==> config.mk <==
export PLATFORM = ihp-sg13g2
export DESIGN_NAME = stolen_monitor_flat
export DESIGN_NICKNAME = d
export VERILOG_FILES = /design/src/rtl/stolen_monitor_if.sv /design/src/rtl/stolen_monitor.sv /design/src/flat_wrapper.sv
export SDC_FILE = /design/constraint.sdc
export NUM_CORES = 1
export LEC_CHECK = 0
export BUFFER_PORTS_ARGS = -buffer_cell sg13g2_buf_2
export CAP_MARGIN = 40
export CORE_AREA = 20 20 83 86
export CTS_CLUSTER_SIZE = 5
export DETAILED_ROUTE_END_ITERATION = 8
export DIE_AREA = 0 0 103 106
export GPL_TIMING_DRIVEN = 0
export PLACE_DENSITY = 0.8
export SYNTH_ARGS = -nofsm -noshare
export SYNTH_HDL_FRONTEND = slang
export SYNTH_SLANG_ARGS = --single-unit
==> constraint.sdc <==
create_clock -name clk -period 1.2 [get_ports clk]
set_input_delay 0.12 -clock clk [delete_from_list [all_inputs] [get_ports clk]]
set_output_delay 0.12 -clock clk [all_outputs]
set_load 0.01 [all_outputs]
==> src/rtl/stolen_monitor_if.sv <==
// -----------------------------------------------------------------------------
// stolen_monitor_if
//   Groups the scan stream, operator controls and the status outputs of
//   stolen_monitor into one bundle.
//
//   Signals:
//     scan_valid  one item is presented this cycle
//     upc         item UPC code, qualified by scan_valid
//     mark        item carries a security mark, qualified by scan_valid
//     alarm_ack   operator acknowledge, a level that is sampled every cycle
//     clear       synchronous clear of both counters
//     stol        one-cycle pulse: the last accepted item was stolen
//     alarm       latched alarm
//     item_count  number of accepted items, saturating
//     stol_count  number of stolen items, saturating
//     last_upc    UPC of the most recent stolen item (0 when logging is off)
//
//   Modports:
//     master  drives the scan and control inputs and observes the status
//     slave   the monitor itself
// -----------------------------------------------------------------------------
interface stolen_monitor_if #(
    parameter int unsigned UPC_W = 3,
    parameter int unsigned CNT_W = 8
);
    logic             scan_valid;
    logic [UPC_W-1:0] upc;
    logic             mark;
    logic             alarm_ack;
    logic             clear;
    logic             stol;
    logic             alarm;
    logic [CNT_W-1:0] item_count;
    logic [CNT_W-1:0] stol_count;
    logic [UPC_W-1:0] last_upc;

    modport master (
        output scan_valid, upc, mark, alarm_ack, clear,
        input  stol, alarm, item_count, stol_count, last_upc
    );

    modport slave (
        input  scan_valid, upc, mark, alarm_ack, clear,
        output stol, alarm, item_count, stol_count, last_upc
    );
endinterface

==> src/rtl/stolen_monitor.sv <==
// -----------------------------------------------------------------------------
// stolen_monitor
//   Watches a stream of scanned items. An item counts as stolen when its UPC
//   belongs to the must-be-marked set (MARK_MASK) and it has no security
//   mark. A stolen item produces a one-cycle stol pulse and raises a latched
//   alarm. The alarm stays up for at least HOLD_CYC cycles; only after that
//   can an operator acknowledge clear it. Saturating counters record the
//   accepted items and the stolen items.
//
//   Optional feature (compile-time macro STOLEN_LOG_EN):
//     defined     last_upc is a register that captures the UPC of each stolen
//                 item
//     undefined   last_upc is tied to 0
//
//   Ports:
//     clk      system clock; all state changes on the rising edge
//     reset_n  asynchronous, active-low reset
//     bus      stolen_monitor_if.slave: scan inputs, alarm_ack, clear,
//              stol, alarm, item_count, stol_count, last_upc
// -----------------------------------------------------------------------------
module stolen_monitor #(
    parameter int unsigned              UPC_W     = 3,
    parameter logic [(2**UPC_W)-1:0]    MARK_MASK = 8'b0011_0001,
    parameter int unsigned              HOLD_CYC  = 4,
    parameter int unsigned              CNT_W     = 8
) (
    input  logic               clk,
    input  logic               reset_n,
    stolen_monitor_if.slave    bus
);

    // At least one bit, so that HOLD_CYC=1 still gives a legal vector.
    localparam int unsigned HCW = (HOLD_CYC > 1) ? $clog2(HOLD_CYC) : 1;
    localparam logic [HCW-1:0] HOLD_LOAD = HCW'(HOLD_CYC - 1);

    typedef enum logic [1:0] {
        StArmed = 2'd0,
        StHold  = 2'd1,
        StWait  = 2'd2
    } state_e;

    state_e           state;
    logic [HCW-1:0]   hold_cnt;
    logic             alarm;
    logic             stol;
    logic [CNT_W-1:0] item_count;
    logic [CNT_W-1:0] stol_count;
    logic             hit;

    assign hit = bus.scan_valid & MARK_MASK[bus.upc] & ~bus.mark;

    // The alarm is registered together with the state, so it rises on the
    // same edge that captures the stol pulse.
    always_ff @(posedge clk or negedge reset_n) begin
        if (!reset_n) begin
            state    <= StArmed;
            hold_cnt <= '0;
            alarm    <= 1'b0;
        end else begin
            unique case (state)
                StArmed: begin
                    if (hit) begin
                        state    <= StHold;
                        hold_cnt <= HOLD_LOAD;
                        alarm    <= 1'b1;
                    end
                end
                StHold: begin
                    // The acknowledge is ignored until the minimum hold has elapsed.
                    if (hit) begin
                        hold_cnt <= HOLD_LOAD;
                    end else if (hold_cnt == '0) begin
                        state <= StWait;
                    end else begin
                        hold_cnt <= hold_cnt - 1'b1;
                    end
                end
                StWait: begin
                    // A fresh theft takes priority over a pending acknowledge.
                    if (hit) begin
                        state    <= StHold;
                        hold_cnt <= HOLD_LOAD;
                    end else if (bus.alarm_ack) begin
                        state <= StArmed;
                        alarm <= 1'b0;
                    end
                end
                default: begin
                    state    <= StArmed;
                    hold_cnt <= '0;
                    alarm    <= 1'b0;
                end
            endcase
        end
    end

    always_ff @(posedge clk or negedge reset_n) begin
        if (!reset_n) begin
            stol <= 1'b0;
        end else begin
            stol <= hit;
        end
    end

    // clear wins over a same-cycle increment; both counters hold at all-ones.
    always_ff @(posedge clk or negedge reset_n) begin
        if (!reset_n) begin
            item_count <= '0;
            stol_count <= '0;
        end else if (bus.clear) begin
            item_count <= '0;
            stol_count <= '0;
        end else begin
            if (bus.scan_valid && (item_count != '1)) begin
                item_count <= item_count + 1'b1;
            end
            if (hit && (stol_count != '1)) begin
                stol_count <= stol_count + 1'b1;
            end
        end
    end

`ifdef STOLEN_LOG_EN
    logic [UPC_W-1:0] last_upc;

    // clear does not affect this register; only reset and a new theft change it.
    always_ff @(posedge clk or negedge reset_n) begin
        if (!reset_n) begin
            last_upc <= '0;
        end else if (hit) begin
            last_upc <= bus.upc;
        end
    end

    assign bus.last_upc = last_upc;
`else
    assign bus.last_upc = '0;
`endif

    assign bus.stol       = stol;
    assign bus.alarm      = alarm;
    assign bus.item_count = item_count;
    assign bus.stol_count = stol_count;

`ifndef SYNTHESIS
    // A stolen pulse is always accompanied by an asserted alarm.
    stol_implies_alarm: assert property (@(posedge clk) disable iff (!reset_n)
        stol |-> alarm);
    // The alarm is high exactly when the FSM is outside ARMED.
    alarm_tracks_state: assert property (@(posedge clk) disable iff (!reset_n)
        alarm == (state != StArmed));
`endif

endmodule
==> src/flat_wrapper.sv <==
// flat-port wrapper written by rule: the top's interface ports become plain ports
module stolen_monitor_flat 
#(
    parameter int unsigned              UPC_W     = 3,
    parameter logic [(2**UPC_W)-1:0]    MARK_MASK = 8'b0011_0001,
    parameter int unsigned              HOLD_CYC  = 4,
    parameter int unsigned              CNT_W     = 8
)
  (clk, reset_n, bus_scan_valid, bus_upc, bus_mark, bus_alarm_ack, bus_clear, bus_stol, bus_alarm, bus_item_count, bus_stol_count, bus_last_upc);
  stolen_monitor_if #(.UPC_W(UPC_W), .CNT_W(CNT_W)) bus_i ();
  input  logic clk;
  input  logic reset_n;
  input wire logic [$bits(bus_i.scan_valid)-1:0] bus_scan_valid;
  input wire logic [$bits(bus_i.upc)-1:0] bus_upc;
  input wire logic [$bits(bus_i.mark)-1:0] bus_mark;
  input wire logic [$bits(bus_i.alarm_ack)-1:0] bus_alarm_ack;
  input wire logic [$bits(bus_i.clear)-1:0] bus_clear;
  output wire logic [$bits(bus_i.stol)-1:0] bus_stol;
  output wire logic [$bits(bus_i.alarm)-1:0] bus_alarm;
  output wire logic [$bits(bus_i.item_count)-1:0] bus_item_count;
  output wire logic [$bits(bus_i.stol_count)-1:0] bus_stol_count;
  output wire logic [$bits(bus_i.last_upc)-1:0] bus_last_upc;
  assign bus_i.scan_valid = bus_scan_valid;
  assign bus_i.upc = bus_upc;
  assign bus_i.mark = bus_mark;
  assign bus_i.alarm_ack = bus_alarm_ack;
  assign bus_i.clear = bus_clear;
  assign bus_stol = bus_i.stol;
  assign bus_alarm = bus_i.alarm;
  assign bus_item_count = bus_i.item_count;
  assign bus_stol_count = bus_i.stol_count;
  assign bus_last_upc = bus_i.last_upc;
  stolen_monitor #(.UPC_W(UPC_W), .MARK_MASK(MARK_MASK), .HOLD_CYC(HOLD_CYC), .CNT_W(CNT_W)) u_core (.clk(clk), .reset_n(reset_n), .bus(bus_i));
endmodule
==> results.cfg, run 1 <==
[worst_setup_path]
worst_setup_path_end_kind = flop
r2r_end = u_core.bus.stol_count[6]$_DFFE_PN0P_
critical_path_class = flop to flop
worstPathCellList = nand4_1, nor4_2, and4_1, nor3_1
slowest_stage = dfrbpq_1
timing.rr.start = u_core.bus.stol_count[0]$_DFFE_PN0P_
critical-path-max-stage-delay_ps = 250
startpoint_type = flop
crit_arrival_ps = 1180
crit_fanout = 7
r2r_cells = 4
rrSetupSlack_ps = 100
worstPathRequired_ps = 1280

[cts]
clk_path_buf_depth = 2
cts_setup_buffers = 0
path_clk_slew_ps = 60
cts_sinks = 22
numCtsBuffers = 5
cts_resized = 0
htreeDepth = 2
cts_hold_buffers = 0
cts_root_buffer = buf_2
clk_latency_ps = 200
cts_tree = done

[place]
dp.final_hpwl_um = 2961
dpl.cell_count = 153
portBuffers = 26
preCtsSetupSlack_ps = -45.70
gp_congestion = 0.4941

[pwr]
power_w = 0.001547
swShare_pct = 19.18
seqPwrFrac_pct = 74.0
irDropWorstVdd_mv = 6.279
power.switching_w = 0.0002966
power_frac_comb_pct = 10.3
power.share.clock_pct = 15.7
intPower_w = 0.001250
p_per_area_nw_per_um2 = 657.7
power_leakage_nw = 99.07

[detailed_routing]
vias = 966
drt_iter0_markers = 50
finalWirelength_um = 3670
first_pass_iters = 4
vias_per_cell = 6.038
wire_per_inst_um = 22.94
drcViolationCount = 0
antenna_left = 0

[timing]
drv_slew = 0
rsz0062_at_grt = false
setup_tns_ps = 0
final_hold_viol_count = 0
tightest_slew_ps = 250.3
fin_crit_ps = 1099
slew_headroom_pct = 90.02
fin_crit_sh_pct = 91.55
drv_fanout = 0
timing.final.ws_setup_ps = 101.3
setup_viol = 0
skew_ps = 7.859
clock.fmax_mhz = 910.2

[yosys]
yosysTopAreaCell = dfrbpq_1
yosysTopAreaCellShare_pct = 53.86
synthCells = 119
ys.flop_type = dfrbpq_1
synthTopCellsByCount = dfrbpq_1 (22), a21oi_1 (13), nor3_1 (10), o21ai_1 (9)
postSynthAreaPerCell_um2 = 16.82
ys_ff_latch = 22
ys_seq_area_share_pct = 53.86
netlist_area_um2 = 2001
synth_most_common_cell = dfrbpq_1
yosys_warnings = 1
synth_cell_type_count = 24
synth_area_leaders = dfrbpq_1 (54%), a21oi_1 (5.9%), nor3_1 (4.5%)

[hold_path]
whs_path_depth = 2
hold_path.class = primary input to flop
min_to = u_core.bus.stol_count[1]$_DFFE_PN0P_
min_from = bus_clear

[global_route]
antenna_found_initial = 0
metal3_usage_pct = 6.945
grt_overflow = 0
grt_busiest_layer = Metal2
grtUsagemetal2_pct = 14.30
grtUsagemetal4_pct = 0
grt_pass1_vias = 982
grt_start_max_net_pins = 9
grt_first_pass_wirelength_um = 5904
track_usage_pct = 5.028

[floorplan]
dieArea_um2 = 10920
die_y_um = 106
io_pins = 30
initial_core_util_pct = 53.03
die_w_um = 103
rows = 16
taps = 0
core_region_area_um2 = 3774

[run]
maxCapViolCount = 0

[finish]
final_cells = 160
final_core_util_pct = 62.31
syn_to_final_growth_pct = 17.50
fin_nets = 169
diodes = 0
drive_above_1_share_pct = 22.50

[outcome]
outcome = finished clean
power groups by stage:
stage	logic (W)	clock network [W]	registers (W)
after CTS	0.000159	0.000250	0.00114
after detailed placement	0.000158	0	0.00116
final	0.000159	0.000243	0.00114
after floorplan	0.0000922	0	0.00116
after global placement	0.000146	0	0.00116
after global routing	0.000180	0.000275	0.00115
per-stage QoR:
step                      cell area [µm²]  hold WS, ps
after floorplan                      2016        178.7
after global placement               2252        278.4
after detailed placement             2295        278.4
after CTS                            2351        63.42
after global routing                 2351        58.92
final                                2351        76.98
cell type report:
cell class                 instances  area [µm²]
fill                             204        1422
sequential                        22        1078
timing repair buffer              32       279.4
multi-input combinational         83       818.3
buffer                             5       52.62
tie                                3       21.77
inverter                           8       45.36
clock buffer                       5       45.36
clock inverter                     2       10.89
registers in the layout, indices dropped and copies added (netlist names):
register and count:
u_core.hold_cnt 2, u_core.state 2, u_core.bus.item_count 8, u_core.bus.stol_count 8
u_core.bus.stol 1, u_core.bus.alarm 1
per-layer routing:
| layer | vias up | routed length, µm |
|---|---|---|
| Metal4 | 0 | 60 |
| Metal3 | 13 | 1473 |
| Metal5 | - | 0 |
| Metal2 | 430 | 2135 |
| Metal1 | 523 | - |
kinds of logic after synthesis:
family                 after synthesis  share of synthesized area, %
AOI/OAI and AO/OA                   28                         13.87
buffers and inverters               13                         4.896
DFF                                 22                         53.86
other                                1                        0.3627
and+or+nand+nor                     55                         27.02
critical path: cells and delay by family (launching register included):
| kind | cells | cell delay (ps) |
|---|---|---|
| and+or+nand+nor | 4 | 720 |
| DFF | 1 | 250 |
cells in the final DEF (no fill, tap or decap), types with 2 or more instances in the layout:
cell / instances
nor2b_1: 5
nor3_1: 10
buf_2: 31
and2_1: 7
and4_1: 6
a22oi_1: 2
nand2_1: 5
nand4_1: 2
nor2_1: 7
nand3_1: 6
o21ai_1: 9
nand2b_1: 3
dfrbpq_1: 22
a221oi_1: 2
a21oi_1: 13
buf_1: 10
tielo: 3
and3_1: 2
inv_1: 9
how the worst max path moves through the flow:
stage / slack, ps / startpoint / cells after the start / end
2_1_floorplan: 220 / u_core.bus.stol_count[0]$_DFFE_PN0P_ / 4 / u_core.bus.stol_count[6]$_DFFE_PN0P_
3_3_place_gp: 140 / u_core.bus.stol_count[0]$_DFFE_PN0P_ / 4 / u_core.bus.stol_count[5]$_DFFE_PN0P_
3_5_place_dp: -50 / bus_scan_valid / 8 / u_core.bus.alarm$_DFFE_PN0P_
4_1_cts: 110 / u_core.bus.stol_count[0]$_DFFE_PN0P_ / 4 / u_core.bus.stol_count[6]$_DFFE_PN0P_
5_1_grt: 5 / u_core.bus.stol_count[0]$_DFFE_PN0P_ / 4 / u_core.bus.stol_count[6]$_DFFE_PN0P_
6_report: 100 / u_core.bus.stol_count[0]$_DFFE_PN0P_ / 4 / u_core.bus.stol_count[6]$_DFFE_PN0P_
Power figures use the tool's default switching activity.
==> run 2, diff against run 1 <==
CORE_AREA = unset   (was 20 20 83 86)
CORE_MARGIN = 20   (was unset)
CORE_UTILIZATION = 48   (was unset)
DIE_AREA = unset   (was 0 0 103 106)
PLACE_DENSITY = 0.79   (was 0.8)
clock period = 1 ns   (was 1.2 ns; I/O delays follow)
==> run 2 against run 1 <==
Effect of this change: sequential share of layout area down 0.98 points; register-to-register slack worse by 40 ps; flip-flop and latch count stayed put; cell area up 3.4%; sequential power increased by 21%; utilization grew 0.19 points; worst setup slack got worse by 43 ps; critical path type unchanged; highest routed layer is now Metal5.
==> results.cfg, run 2 (synthesis results as in run 1) <==
[hold_path]
min_from = bus_clear
min_to = u_core.bus.stol_count[1]$_DFFE_PN0P_
hold_path.class = primary input to flop
whs_path_depth = 2

[place]
gp_congestion = 0.4939
portBuffers = 26
dp.final_hpwl_um = 3039

[detailed_routing]
drcViolationCount = 0
metal4_length_um = 159
antenna_left = 0
finalWirelength_um = 4043
first_pass_iters = 4
vias_per_cell = 6.102
drt_iter0_markers = 49
wl_metal2_um = 2277
metal3RoutedLength_um = 1604
vias = 1019
wire_per_inst_um = 24.21

[global_route]
track_usage_pct = 5.665
grt_overflow = 0
grt_pass1_vias = 1009
grt_first_pass_wirelength_um = 6595
antenna_found_initial = 0
grt_start_max_net_pins = 9

[timing]
setup_viol = 0
tightest_slew_ps = 228.1
drv_slew = 0
slew_headroom_pct = 90.90
fin_crit_sh_pct = 94.19
setup_tns_ps = 0
drv_fanout = 0
fin_crit_ps = 941.9
rsz0062_at_grt = false
skew_ps = 11.27
final_hold_viol_count = 0
clock.fmax_mhz = 1062

[cts]
clk_path_buf_depth = 2
numCtsBuffers = 5
htreeDepth = 2
path_clk_slew_ps = 70
cts_hold_buffers = 0
cts_tree = done
cts_sinks = 22
cts_root_buffer = buf_2
clk_latency_ps = 200

[finish]
final-seq-area_um2 = 1090
final_core_util_pct = 62.50
drive_above_1_share_pct = 29.94
layout_common_cells = buf_2 (34), dfrbpq_1 (15), buf_1 (14), a21oi_1 (13), nor3_1 (10)
syn_to_final_growth_pct = 21.49
multi_input_area_um2 = 829.2
final.fill_count = 215
final_common_cell = buf_2
diodes = 0
reg_top3 = u_core.bus.item_count: 8 flops, u_core.bus.stol_count: 8 flops
fin_nets = 176

[floorplan]
die_w_um = 104.6
dieArea_um2 = 10930
taps = 0
io_pins = 30
initial_core_util_pct = 51.45
die_y_um = 104.6
rows = 16
core_region_area_um2 = 3890

[run]
maxCapViolCount = 0

[pwr]
irDropWorstVdd_mv = 4.136
power_leakage_nw = 102.2
p_per_area_nw_per_um2 = 763.2

[worst_setup_path]
rrSetupSlack_ps = 60
critical_path_class = flop to flop
startpoint_type = flop
worstPathRequired_ps = 1070
crit_fanout = 6
r2r_end = u_core.bus.item_count[5]$_DFFE_PN0P_
critical-path-max-stage-delay_ps = 230
slowest_stage = dfrbpq_1
r2r_cells = 4
worstPathCellList = and4_1, and2_2, nor2b_2, a221oi_1
crit_arrival_ps = 1020
timing.rr.start = u_core.bus.item_count[0]$_DFFE_PN0P_
worst_setup_path_end_kind = flop

[outcome]
outcome = finished clean
run 2: changes by cell type in the layout (fill, tap and decap cells not counted), moves of 2 or more:
cell	change
dfrbpq_1	-7
dfrbpq_2	+7
buf_1	+4
buf_2	+3
nor2b_1	-2
nor2b_2	+2
run 2: report_power, final:
group	internal, W	switching (W)	total, W
clock network	0.000106	0.000181	0.000287
logic	0.0000834	0.000108	0.000191
registers	0.00131	0.0000625	0.00138
total	0.00150	0.000352	0.00186
run 2: per-layer routing:
layer	vias to the layer above	track usage (%)	part of all wire (%)
Metal1	535	-	-
Metal2	449	15.77	56
Metal3	33	7.870	40
Metal4	2	0.1364	3.9
Metal5	-	0	0.049
run 2: area by class of cell:
cell class                      count  share of cell area, %
Buffer                              5                  2.164
Tie cell                            3                 0.8955
Timing Repair Buffer               39                  13.81
Inverter                            8                  1.866
Sequential cell                    22                  44.85
Multi-Input combinational cell     83                  34.10
Clock inverter                      2                 0.4478
Clock buffer                        5                  1.866
run 2: what timing repair did:
action / in CTS / in global routing
cloned: 0 / 0
setup buffers: 8 / 2
setup endpoints to repair: 6 / 12
pin swaps: 5 / 4
gates resized for setup: 5 / 8
hold endpoints to repair: 0 / 0
run 2: metrics by stage:
step,instance area [µm²],cells,setup WS (ps),hold WS (ps),power [W]
2_1_floorplan,2016,121,17.40,158.7,0.001498
3_3_place_gp,2252,147,-82.07,252.1,0.001563
3_5_place_dp,2288,152,-232.8,253.7,0.001582
4_1_cts,2413,167,-12.04,44.69,0.001864
5_1_grt,2431,167,2.901,37.08,0.001925
6_report,2431,167,58.11,51.63,0.001856
run 2: worst max path at each step:
stage	cells after the start	slack [ps]	from	endpoint
2_1_floorplan	4	20	u_core.bus.stol_count[0]$_DFFE_PN0P_	u_core.bus.stol_count[6]$_DFFE_PN0P_
3_3_place_gp	4	-80	u_core.bus.stol_count[0]$_DFFE_PN0P_	u_core.bus.stol_count[6]$_DFFE_PN0P_
3_5_place_dp	8	-230	bus_scan_valid	u_core.bus.alarm$_DFFE_PN0P_
4_1_cts	4	-10	u_core.bus.stol_count[3]$_DFFE_PN0P_	u_core.bus.stol_count[5]$_DFFE_PN0P_
5_1_grt	5	3	u_core.bus.stol_count[1]$_DFFE_PN0P_	u_core.bus.stol_count[3]$_DFFE_PN0P_
6_report	4	60	u_core.bus.item_count[0]$_DFFE_PN0P_	u_core.bus.item_count[5]$_DFFE_PN0P_
run 2: worst max-delay path: cells and delay by family, from the launching register on:
family,cells,cell delay [ps]
AND/OR/NAND/NOR,3,510
flip-flops,1,230
AO/OA/AOI/OAI,1,80
==> run 3, diff against run 2 <==
--- a/config.mk
+++ b/config.mk
@@ -14,4 +14,5 @@
 export GPL_TIMING_DRIVEN = 0
 export PLACE_DENSITY = 0.79
+export SLEW_MARGIN = 20
 export SYNTH_ARGS = -nofsm -noshare
 export SYNTH_HDL_FRONTEND = slang
==> constraint.sdc (replaced) <==
create_clock -name clk -period 1 [get_ports clk]
set_input_delay 0.15 -clock clk [delete_from_list [all_inputs] [get_ports clk]]
set_output_delay 0.15 -clock clk [all_outputs]
set_load 0.01 [all_outputs]
==> run 3 against run 2 <==
Effect of this change: die area did not move; cell count rose by 0.60%; sequential power barely moved; largest power group unchanged; worst setup slack got worse by 1.0 ps; critical endpoint unchanged; hold slack improved by 50 ps; non-clock buffer count rose by 1; register-to-register slack barely moved; combinational power barely moved.
==> results.cfg, run 3 (synthesis results as in run 1) <==
[pwr]
power.switching_w = 0.0003513
intPower_w = 0.001505
p_per_area_nw_per_um2 = 759.6
power_leakage_nw = 100.9
power_frac_comb_pct = 10.4
swShare_pct = 18.92
irDropWorstVdd_mv = 4.132
seqPwrFrac_pct = 74.1
power.share.clock_pct = 15.5

[worst_setup_path]
crit_fanout = 6
crit_arrival_ps = 1020
critical_path_class = flop to flop
path_buf_inv = 0
slowest_stage = dfrbpq_1
worstPathRequired_ps = 1070
r2r_end = u_core.bus.item_count[5]$_DFFE_PN0P_
worst_setup_path_end_kind = flop
worst-path-stages = 4
critical-path-max-stage-delay_ps = 230
rrSetupSlack_ps = 60
timing.rr.start = u_core.bus.item_count[0]$_DFFE_PN0P_
worstPathCellList = and4_1, and2_2, nor2b_2, a221oi_1
startpoint_type = flop
cpLargestDelayFamily = simple AND/OR/NAND/NOR gates
r2r_cells = 4

[outcome]
outcome = finished clean

[floorplan]
io_pins = 30
die_y_um = 104.6
taps = 0
initial_core_util_pct = 51.45
core_region_area_um2 = 3890
dieArea_um2 = 10930
rows = 16
die_w_um = 104.6

[timing]
drv_fanout = 0
fin_crit_sh_pct = 94.29
rsz0062_at_grt = false
slew_headroom_pct = 91.13
drv_slew = 0
clock.fmax_mhz = 1061
final_hold_viol_count = 0
holdWs_ps = 101.7
skew_ps = 11.60
tightest_slew_ps = 222.4
fin_crit_ps = 942.9
setup_viol = 0

[place]
dp.final_hpwl_um = 3039
portBuffers = 26
gp_congestion = 0.4939

[run]
maxCapViolCount = 0

[hold_path]
min_to = u_core.bus.stol_count[1]$_DFFE_PN0P_
whs_path_depth = 2
hold_path.class = primary input to flop
min_from = bus_clear

[detailed_routing]
vias = 1031
antenna_left = 0
drcViolationCount = 0
wire_per_inst_um = 24.04
first_pass_iters = 4
finalWirelength_um = 4038
drt_iter0_markers = 51
vias_per_cell = 6.137

[cts]
clk_latency_ps = 200
clk_path_buf_depth = 2
cts_hold_buffers = 0
cts_sinks = 22
cts_root_buffer = buf_2
numCtsBuffers = 5
cts_tree = done
htreeDepth = 2
path_clk_slew_ps = 70

[finish]
layout_common_cells = buf_2 (35), dfrbpq_1 (15), buf_1 (14), a21oi_1 (13), nor3_1 (10)
multi_input_area_um2 = 832.8
final_core_util_pct = 62.83
fin_nets = 177
final-seq-area_um2 = 1090
final_common_cell = buf_2
syn_to_final_growth_pct = 22.12
reg_top3 = u_core.bus.item_count: 8 flops, u_core.bus.stol_count: 8 flops
diodes = 0
final.fill_count = 217
drive_above_1_share_pct = 30.95

[global_route]
grt_first_pass_wirelength_um = 6595
grt_overflow = 0
grt_pass1_vias = 1009
grt_start_max_net_pins = 9
antenna_found_initial = 0
track_usage_pct = 5.665
## run 3: layout make-up
| class | count | area share, % |
|---|---|---|
| Sequential cell | 22 | 44.62 |
| Buffer | 5 | 2.153 |
| Inverter | 8 | 1.856 |
| Clock inverter | 2 | 0.4454 |
| Timing Repair Buffer | 40 | 14.11 |
| Clock buffer | 5 | 1.856 |
| Tie cell | 3 | 0.8909 |
| Multi-Input combinational cell | 83 | 34.08 |
## run 3: power by group through the flow
stage / Clock [W] / Combinational [W] / Sequential, W
after floorplan: 0 / 0.000111 / 0.00139
after global placement: 0 / 0.000172 / 0.00139
after detailed placement: 0 / 0.000185 / 0.00140
after CTS: 0.000301 / 0.000190 / 0.00137
after global routing: 0.000328 / 0.000218 / 0.00138
final: 0.000287 / 0.000193 / 0.00138
## run 3: per-layer routing
layer,up-vias,track usage (%),wire length [µm]
Metal1,538,-,-
Metal2,460,15.77,2260
Metal3,33,7.870,1611
Metal4,0,0.1364,166
Metal5,-,0,0
## run 3: what timing repair did
item	in CTS	in global routing
setup buffers	8	3
pin swaps	5	5
gates resized for setup	5	10
setup endpoints to repair	9	14
## run 3: worst max path at each step
stage / from / endpoint / slack, ps
6_report: u_core.bus.item_count[0]$_DFFE_PN0P_ / u_core.bus.item_count[5]$_DFFE_PN0P_ / 60
2_1_floorplan: u_core.bus.stol_count[0]$_DFFE_PN0P_ / u_core.bus.stol_count[6]$_DFFE_PN0P_ / 20
3_3_place_gp: u_core.bus.stol_count[0]$_DFFE_PN0P_ / u_core.bus.stol_count[6]$_DFFE_PN0P_ / -80
5_1_grt: u_core.bus.stol_count[1]$_DFFE_PN0P_ / u_core.bus.stol_count[3]$_DFFE_PN0P_ / 3
3_5_place_dp: bus_scan_valid / u_core.bus.alarm$_DFFE_PN0P_ / -280
4_1_cts: u_core.bus.stol_count[3]$_DFFE_PN0P_ / u_core.bus.stol_count[5]$_DFFE_PN0P_ / -10
## run 3: per-stage QoR
step / cells / total power, W / setup TNS [ps] / setup WS, ps / cell area, µm²
after floorplan: 121 / 0.001498 / 0 / 17.40 / 2016
after global placement: 147 / 0.001563 / -555.8 / -82.07 / 2252
after global routing: 168 / 0.001927 / 0 / 3.405 / 2444
after CTS: 167 / 0.001864 / -22.24 / -12.04 / 2413
final: 168 / 0.001857 / 0 / 57.09 / 2444
after detailed placement: 152 / 0.001582 / -1866 / -282.8 / 2288
